### config.mk
export PLATFORM = ihp-sg13g2
export DESIGN_NAME = adc_ddr3_writer_flat
export DESIGN_NICKNAME = d
export VERILOG_FILES = /design/src/rtl/adc_ddr3_writer_if.sv /design/src/rtl/adc_ddr3_writer.sv /design/src/flat_wrapper.sv
export SDC_FILE = /design/constraint.sdc
export NUM_CORES = 2
export LEC_CHECK = 0
export ABC_AREA = 1
export BUFFER_PORTS_ARGS = -buffer_cell sg13g2_buf_4
export CAP_MARGIN = 0
export CORE_ASPECT_RATIO = 2
export CORE_MARGIN = 22
export CORE_UTILIZATION = 25
export CTS_CLUSTER_SIZE = 7
export DETAILED_ROUTE_END_ITERATION = 6
export PLACE_DENSITY = 0.38
export RECOVER_POWER = 100
export SYNTH_ARGS = -nofsm -noshare
export SYNTH_HDL_FRONTEND = slang
export SYNTH_SLANG_ARGS = --single-unit
### constraint.sdc
create_clock -name ui_clk -period 5.5 [get_ports ui_clk]
set_clock_uncertainty 0.1 [all_clocks]
set_input_delay 0.825 -clock ui_clk [delete_from_list [all_inputs] [get_ports ui_clk]]
set_output_delay 0.825 -clock ui_clk [all_outputs]
set_load 0.01 [all_outputs]
### src/rtl/adc_ddr3_writer_if.sv
// MIG user-interface write bundle: command channel (addr/cmd/en/rdy) and
// write-data channel (data/wren/end/rdy).
// master : the writer engine, drives command and write data, receives the ready signals
// slave  : the MIG side, receives command and write data, drives the ready signals
interface adc_ddr3_writer_if;
  logic [27:0]  app_addr;
  logic [2:0]   app_cmd;
  logic         app_en;
  logic         app_rdy;
  logic [127:0] app_wdf_data;
  logic         app_wdf_wren;
  logic         app_wdf_end;
  logic         app_wdf_rdy;

  modport master (
    output app_addr, app_cmd, app_en, app_wdf_data, app_wdf_wren, app_wdf_end,
    input  app_rdy, app_wdf_rdy
  );

  modport slave (
    input  app_addr, app_cmd, app_en, app_wdf_data, app_wdf_wren, app_wdf_end,
    output app_rdy, app_wdf_rdy
  );
endinterface

### src/rtl/adc_ddr3_writer.sv
// Capture engine between the ADC sample stream and the DDR3 MIG user port.
// Packs 8 x 12-bit samples per 128-bit word, buffers words in a small FIFO
// and writes them to consecutive MIG addresses starting at BASE_ADDR.
// Ports:
//   ui_clk, ui_clk_sync_rst   clock and synchronous active-high reset
//   init_calib_complete       MIG calibration done; start ignored while low
//   start, sample_count       run request pulse and run length (samples)
//   adc_data, adc_valid       sample stream
//   mig                       MIG command + write-data channels (master side)
//   busy, done, overflow      run status; overflow is sticky until next run
//   words_written             words fully accepted by the MIG in this run
//
// state   | meaning
// IDLE    | waiting for an accepted start
// CAPTURE | consuming samples, writing words as they become available
// DRAIN   | all samples consumed, flushing remaining words to the MIG
module adc_ddr3_writer #(
  parameter logic [27:0] BASE_ADDR  = 28'h0000000,
  parameter int          ADDR_STEP  = 8,
  parameter int          FIFO_DEPTH = 16
) (
  input  logic        ui_clk,
  input  logic        ui_clk_sync_rst,
  input  logic        init_calib_complete,
  input  logic        start,
  input  logic [15:0] sample_count,
  input  logic [11:0] adc_data,
  input  logic        adc_valid,
  adc_ddr3_writer_if.master mig,
  output logic        busy,
  output logic        done,
  output logic        overflow,
  output logic [15:0] words_written
);

  localparam int AW = $clog2(FIFO_DEPTH);

  typedef enum logic [1:0] {S_IDLE, S_CAPTURE, S_DRAIN} state_t;

  state_t         state_q;
  logic [15:0]    cnt_q;
  logic [2:0]     slot_q;
  logic [127:0]   pack_q;
  logic           push_q;
  logic [127:0]   push_data_q;
  logic [127:0]   mem_q [FIFO_DEPTH];
  logic [AW-1:0]  rd_ptr_q, wr_ptr_q;
  logic [AW:0]    fill_q, fill_d;
  logic           pres_q;
  logic           app_en_q, wren_q;
  logic [127:0]   wdf_data_q;
  logic [27:0]    addr_q;
  logic           busy_q, done_q, overflow_q;
  logic [15:0]    words_q;

  logic [127:0]   word_d;
  logic           pop_d, push_ok_d, full_d;

  // Current packing word with this cycle's sample merged into its slot.
  always_comb begin
    word_d = pack_q;
    word_d[{slot_q, 4'b0000} +: 16] = {4'h0, adc_data};
  end

  // A handshake already completed in an earlier cycle has its strobe low,
  // so a low strobe while presenting counts as finished.
  assign pop_d     = pres_q && (!app_en_q || mig.app_rdy) && (!wren_q || mig.app_wdf_rdy);
  assign full_d    = (fill_q == (AW+1)'(FIFO_DEPTH));
  assign push_ok_d = push_q && (!full_d || pop_d);

  always_comb begin
    fill_d = fill_q;
    if (push_ok_d && !pop_d) fill_d = fill_q + (AW+1)'(1);
    else if (!push_ok_d && pop_d) fill_d = fill_q - (AW+1)'(1);
  end

  always_ff @(posedge ui_clk) begin
    if (!ui_clk_sync_rst && push_ok_d) mem_q[wr_ptr_q] <= push_data_q;
  end

  always_ff @(posedge ui_clk) begin
    if (ui_clk_sync_rst) begin
      state_q     <= S_IDLE;
      cnt_q       <= '0;
      slot_q      <= '0;
      pack_q      <= '0;
      push_q      <= 1'b0;
      push_data_q <= '0;
      rd_ptr_q    <= '0;
      wr_ptr_q    <= '0;
      fill_q      <= '0;
      pres_q      <= 1'b0;
      app_en_q    <= 1'b0;
      wren_q      <= 1'b0;
      wdf_data_q  <= '0;
      addr_q      <= BASE_ADDR;
      busy_q      <= 1'b0;
      done_q      <= 1'b0;
      overflow_q  <= 1'b0;
      words_q     <= '0;
    end else begin
      done_q <= 1'b0;
      push_q <= 1'b0;

      // packed-word FIFO
      if (push_ok_d) wr_ptr_q <= wr_ptr_q + AW'(1);
      if (pop_d) rd_ptr_q <= rd_ptr_q + AW'(1);
      fill_q <= fill_d;
      if (push_q && !push_ok_d) overflow_q <= 1'b1;

      // write side: head word stays in the FIFO until both channels accept it
      if (pop_d) begin
        pres_q   <= 1'b0;
        app_en_q <= 1'b0;
        wren_q   <= 1'b0;
        addr_q   <= addr_q + 28'(ADDR_STEP);
        words_q  <= words_q + 16'd1;
      end else if (pres_q) begin
        if (app_en_q && mig.app_rdy) app_en_q <= 1'b0;
        if (wren_q && mig.app_wdf_rdy) wren_q <= 1'b0;
      end else if (state_q != S_IDLE && fill_q != '0) begin
        pres_q     <= 1'b1;
        app_en_q   <= 1'b1;
        wren_q     <= 1'b1;
        wdf_data_q <= mem_q[rd_ptr_q];
      end

      case (state_q)
        S_IDLE: begin
          busy_q <= 1'b0;
          if (start && init_calib_complete && !busy_q) begin
            if (sample_count != 16'd0) begin
              state_q    <= S_CAPTURE;
              busy_q     <= 1'b1;
              cnt_q      <= sample_count;
              overflow_q <= 1'b0;
              words_q    <= '0;
              addr_q     <= BASE_ADDR;
              pack_q     <= '0;
              slot_q     <= '0;
            end else begin
              done_q <= 1'b1;
            end
          end
        end
        S_CAPTURE: begin
          if (adc_valid) begin
            cnt_q <= cnt_q - 16'd1;
            if (slot_q == 3'd7 || cnt_q == 16'd1) begin
              push_q      <= 1'b1;
              push_data_q <= word_d;
              pack_q      <= '0;
              slot_q      <= '0;
            end else begin
              pack_q <= word_d;
              slot_q <= slot_q + 3'd1;
            end
            if (cnt_q == 16'd1) state_q <= S_DRAIN;
          end
        end
        S_DRAIN: begin
          // push_q covers the last word still on its way into the FIFO
          if (fill_q == '0 && !pres_q && !push_q) begin
            done_q  <= 1'b1;
            state_q <= S_IDLE;
          end
        end
        default: state_q <= S_IDLE;
      endcase
    end
  end

  assign mig.app_addr     = addr_q;
  assign mig.app_cmd      = 3'b000;
  assign mig.app_en       = app_en_q;
  assign mig.app_wdf_data = wdf_data_q;
  assign mig.app_wdf_wren = wren_q;
  assign mig.app_wdf_end  = wren_q;

  assign busy          = busy_q;
  assign done          = done_q;
  assign overflow      = overflow_q;
  assign words_written = words_q;

endmodule

### src/flat_wrapper.sv
// flat-port wrapper written by rule: the top's interface ports become plain ports
module adc_ddr3_writer_flat 
#(
  parameter logic [27:0] BASE_ADDR  = 28'h0000000,
  parameter int          ADDR_STEP  = 8,
  parameter int          FIFO_DEPTH = 16
)
  (ui_clk, ui_clk_sync_rst, init_calib_complete, start, sample_count, adc_data, adc_valid, busy, done, overflow, words_written, mig_app_addr, mig_app_cmd, mig_app_en, mig_app_wdf_data, mig_app_wdf_wren, mig_app_wdf_end, mig_app_rdy, mig_app_wdf_rdy);
  adc_ddr3_writer_if mig_i ();
  input  logic ui_clk;
  input  logic ui_clk_sync_rst;
  input  logic init_calib_complete;
  input  logic start;
  input  logic [15:0] sample_count;
  input  logic [11:0] adc_data;
  input  logic adc_valid;
  output logic busy;
  output logic done;
  output logic overflow;
  output logic [15:0] words_written;
  output wire logic [$bits(mig_i.app_addr)-1:0] mig_app_addr;
  output wire logic [$bits(mig_i.app_cmd)-1:0] mig_app_cmd;
  output wire logic [$bits(mig_i.app_en)-1:0] mig_app_en;
  output wire logic [$bits(mig_i.app_wdf_data)-1:0] mig_app_wdf_data;
  output wire logic [$bits(mig_i.app_wdf_wren)-1:0] mig_app_wdf_wren;
  output wire logic [$bits(mig_i.app_wdf_end)-1:0] mig_app_wdf_end;
  input wire logic [$bits(mig_i.app_rdy)-1:0] mig_app_rdy;
  input wire logic [$bits(mig_i.app_wdf_rdy)-1:0] mig_app_wdf_rdy;
  assign mig_app_addr = mig_i.app_addr;
  assign mig_app_cmd = mig_i.app_cmd;
  assign mig_app_en = mig_i.app_en;
  assign mig_app_wdf_data = mig_i.app_wdf_data;
  assign mig_app_wdf_wren = mig_i.app_wdf_wren;
  assign mig_app_wdf_end = mig_i.app_wdf_end;
  assign mig_i.app_rdy = mig_app_rdy;
  assign mig_i.app_wdf_rdy = mig_app_wdf_rdy;
  adc_ddr3_writer #(.BASE_ADDR(BASE_ADDR), .ADDR_STEP(ADDR_STEP), .FIFO_DEPTH(FIFO_DEPTH)) u_core (.ui_clk(ui_clk), .ui_clk_sync_rst(ui_clk_sync_rst), .init_calib_complete(init_calib_complete), .start(start), .sample_count(sample_count), .adc_data(adc_data), .adc_valid(adc_valid), .mig(mig_i), .busy(busy), .done(done), .overflow(overflow), .words_written(words_written));
endmodule
==> impl_metrics.env <==
export IMPL_synth_seq_cells=2514
export IMPL_gr_usage_metal4_pct=0.1277
export IMPL_cp_required_ns=5.76
export IMPL_dpl_hpwl_um=464800
export IMPL_synth_area_leaders="dfrbpq_1, o21ai_1, nand2_1, nand3_1, nand2b_1"
export IMPL_grt_pass1_vias=96920
export IMPL_taps=0
export IMPL_layout_drive_gt1_share_pct=3.224
export IMPL_fin_ws_ns=1.326
export IMPL_area_growth_pct=21.28
export IMPL_crit_path_end_kind="flop"
export IMPL_crit_arrival_ns=4.43
export IMPL_hold_viol=0
export IMPL_synth_compound_area_share_pct=15.56
export IMPL_critical_path_endpoint="u_core.mem_q[15][75]"
export IMPL_grt_pass1_wl_um=842300
export IMPL_synth_comb_area_leader="simple AND/OR/NAND/NOR gates"
export IMPL_rows=341
export IMPL_synth_mux_area_share_pct=0.05226
export IMPL_first_pass_iters=5
export IMPL_cellPowerDensity_mw_per_mm2=186.5
export IMPL_fin_crit_sh_pct=75.89
export IMPL_start_util_pct=25.05
export IMPL_startpoint="mig_app_wdf_rdy"
export IMPL_via_per_inst=5.860
export IMPL_worstReg2RegStart="u_core.rd_ptr_q[0]"
export IMPL_wl_per_cell_um=36.81
export IMPL_die_area_mm2=0.9203
export IMPL_period_minus_slack_ns=4.174
export IMPL_clock_sinks=2514
export IMPL_synth_xor_area_share_pct=0.02787
export IMPL_synthCells=12620
export IMPL_final_max_slew_viol_count=0
export IMPL_vias=95990
export IMPL_htreeDepth=6
export IMPL_start_kind="input port"
export IMPL_syn_area_per_cell_um2=16.50
export IMPL_worstSkewPairLatency_ns=0.51
export IMPL_yosysWarnings=1
export IMPL_tns_ns=0
export IMPL_r2r_slack_ns=1.56
export IMPL_drv_cap=0
export IMPL_synth_flop_cell="dfrbpq_1"
export IMPL_grtUsagemetal2_pct=21.70
export IMPL_finalPower_mw=47.11
export IMPL_path_max_fanout=8
export IMPL_wl_metal4_um=12940
export IMPL_dr_first_iter_drc_count=4981
export IMPL_cts_buffers=433
export IMPL_status="complete, but fails checks"
export IMPL_drc=0
export IMPL_worst_pin_slew_ns=1.326
export IMPL_critical_path_class="input port to flop"
export IMPL_cts_resized=0
export IMPL_syn_area_mm2=0.2083
export IMPL_rr_worst_depth=12
export IMPL_ys_seq_area_share_pct=59.13
export IMPL_wirelength_um=603000
export IMPL_synth_cell_type_count=35
export IMPL_grt_use_metal3_pct=11.84
export IMPL_wl_metal2_um=351200
export IMPL_place_ws_ns=1.313
export IMPL_portBuffers=209
export IMPL_cts_tree="built"
export IMPL_drv_fanout=3
export IMPL_cts_root_buffer_cell="buf_16"
export IMPL_dieHeight_um=1335
export IMPL_violations="fanout limit"
export IMPL_synth_simple_area_share_pct=19.98
export IMPL_synth_top_area_share_pct=59.13
export IMPL_leakage_nw=37140
export IMPL_wl_metal3_um=238800
export IMPL_synth_top_area_cell="dfrbpq_1"
export IMPL_grt_max_degree=9
export IMPL_final_nets=16390
export IMPL_ant_nets=0
export IMPL_grtUsageTotal_pct=8.195
export IMPL_maxSlewHeadroom_pct=47.13
export IMPL_io_pin_count=216
export IMPL_rsz0062_at_grt="no"
export IMPL_globalRoute_totalOverflow=0
export IMPL_die_w_um=689.5
export IMPL_hold_path_class="flop to flop"
export IMPL_setup_viol=0
export IMPL_reg2reg_to="u_core.mig.app_wdf_data[24]"
export IMPL_routabilityCongestion=0.4764
export IMPL_antenna_found_initial=29
export IMPL_coreArea_mm2=0.8315
export IMPL_globalRoute_busiestLayer="Metal2"
export IMPL_fmax_ghz=0.2396
export IMPL_clkTransAtPathRegs_ns=0.02
export IMPL_peakVddDrop_uv=5230
export IMPL_clock_path_buffers=4
worst min-delay path by stage:
| stage | start | slack [ns] | to | depth (start not counted) |
|---|---|---|---|---|
| 6_report | u_core.pack_q[29] | 0.17 | u_core.pack_q[29] | 2 |
| 5_1_grt | mig_app_rdy | 0.04 | u_core.mig.app_en | 4 |
| 4_1_cts | mig_app_rdy | 0.005 | u_core.mig.app_en | 4 |
| 3_5_place_dp | u_core.pack_q[46] | 0.17 | u_core.pack_q[46] | 2 |
| 3_3_place_gp | u_core.pack_q[79] | 0.16 | u_core.pack_q[79] | 2 |
| 2_1_floorplan | u_core.pack_q[108] | 0.15 | u_core.pack_q[108] | 2 |
worst max-delay path: stages:
cell	delay, ns
dlygate4sd3_1	0.35
dlygate4sd2_1	0.20
nor2_1	0.05
nor2_1	0.26
nor2_1	0.12
nor2_1	0.19
inv_1	0.08
nor2_1	0.08
buf_1	0.16
nand3_1	0.91
buf_1	0.39
buf_1	0.32
buf_1	0.19
buf_1	0.18
o21ai_1	0.11
through the flow:
stage | utilization (%) | hold slack (ns) | std cells | cell area (µm²)
after detailed placement | 28.05 | 0.1660 | 15920 | 233300
after global routing | 30.38 | 0.04346 | 16380 | 252600
final | 30.38 | 0.1715 | 16380 | 252600
after global placement | 28.05 | 0.1645 | 15920 | 233300
after floorplan | - | 0.1547 | 15140 | 226600
after CTS | 30.55 | 0.005378 | 16380 | 254100
registers in the layout, indices dropped and copies added, names as in the netlist, 2 cells and up:
register / cells
u_core.mem_q: 2048
u_core.mig.app_wdf_data: 128
u_core.pack_q: 128
u_core.push_data_q: 128
u_core.mig.app_addr: 25
u_core.cnt_q: 16
u_core.words_written: 16
u_core.fill_q: 5
u_core.rd_ptr_q: 4
u_core.wr_ptr_q: 4
u_core.slot_q: 3
u_core.state_q: 2
cell families (layout without fill, tap and decap cells):
family          Yosys count  in the layout
xor+xnor                  4              4
flops                  2514           2514
other cells               2           2524
mux                       6              6
buf+inv                1461           2698
compound gates         3474           3474
simple gates           5160           5160
power breakdown:
| group | switching (mW) | internal, mW | total (mW) |
|---|---|---|---|
| logic | 2.33 | 0.974 | 3.30 |
| clock network | 6.37 | 12.1 | 18.5 |
| registers | 0.133 | 25.2 | 25.3 |
cell usage in the layout, fill, tap and decap left out, types with 5 or more instances in the layout:
cell type      count
nor2_1           403
nand2_2            9
nand2_1         2551
dlygate4sd2_1     25
nand2b_1         841
mux2_1             6
a21oi_1          667
o21ai_1         2542
nand4_1            5
nor3_1           174
a22oi_1          146
buf_1           1894
dfrbpq_1        2514
inv_1            268
nand3_1         1057
tielo              6
a21o_1             9
nor2b_1           27
buf_4             34
and2_1            73
buf_16           458
buf_2             13
a221oi_1         110
nor4_1             6
tiehi           2514
synthesized netlist by cell type (2+ instances only):
cell type  count
a22oi_1      146
mux2_1         6
nor3_1       167
buf_8          2
and2_1        73
nand2_2       13
nand2_1     2547
nor2_1       400
nor3_2         7
a21o_1         9
a21oi_1      667
inv_4          2
a221oi_1     110
buf_2        394
nand4_1        5
nand3_1     1057
nor4_1         6
nor2b_1       25
xnor2_1        4
buf_1        788
nand3b_1       3
o21ai_1     2542
nor2_2         6
nand2b_1     841
dfrbpq_1    2514
buf_4          7
nor2b_2        6
inv_1        267
layout make-up:
cell class | count | area [µm²]
repair buffers | 1969 | 14780
inverters | 270 | 1482
clock buffers | 458 | 20770
diodes | 4 | 21.77
fillers | 55750 | 578900
flip-flops and latches | 2514 | 123200
clock inverters | 1 | 5.443
multi-input cells | 8644 | 74120
tie cells | 2520 | 18290
layer usage:
metal	vias to the layer above	share of wire, %
Metal4	4	2.1
Metal2	45060	58
Metal3	1355	40
Metal1	49570	-
Metal5	-	0.0025
repair_timing:
action	in CTS	in global routing
hold endpoints to repair	3	0
hold buffers	2	0
setup buffers	0	0
(Power assumes the default switching activity.)
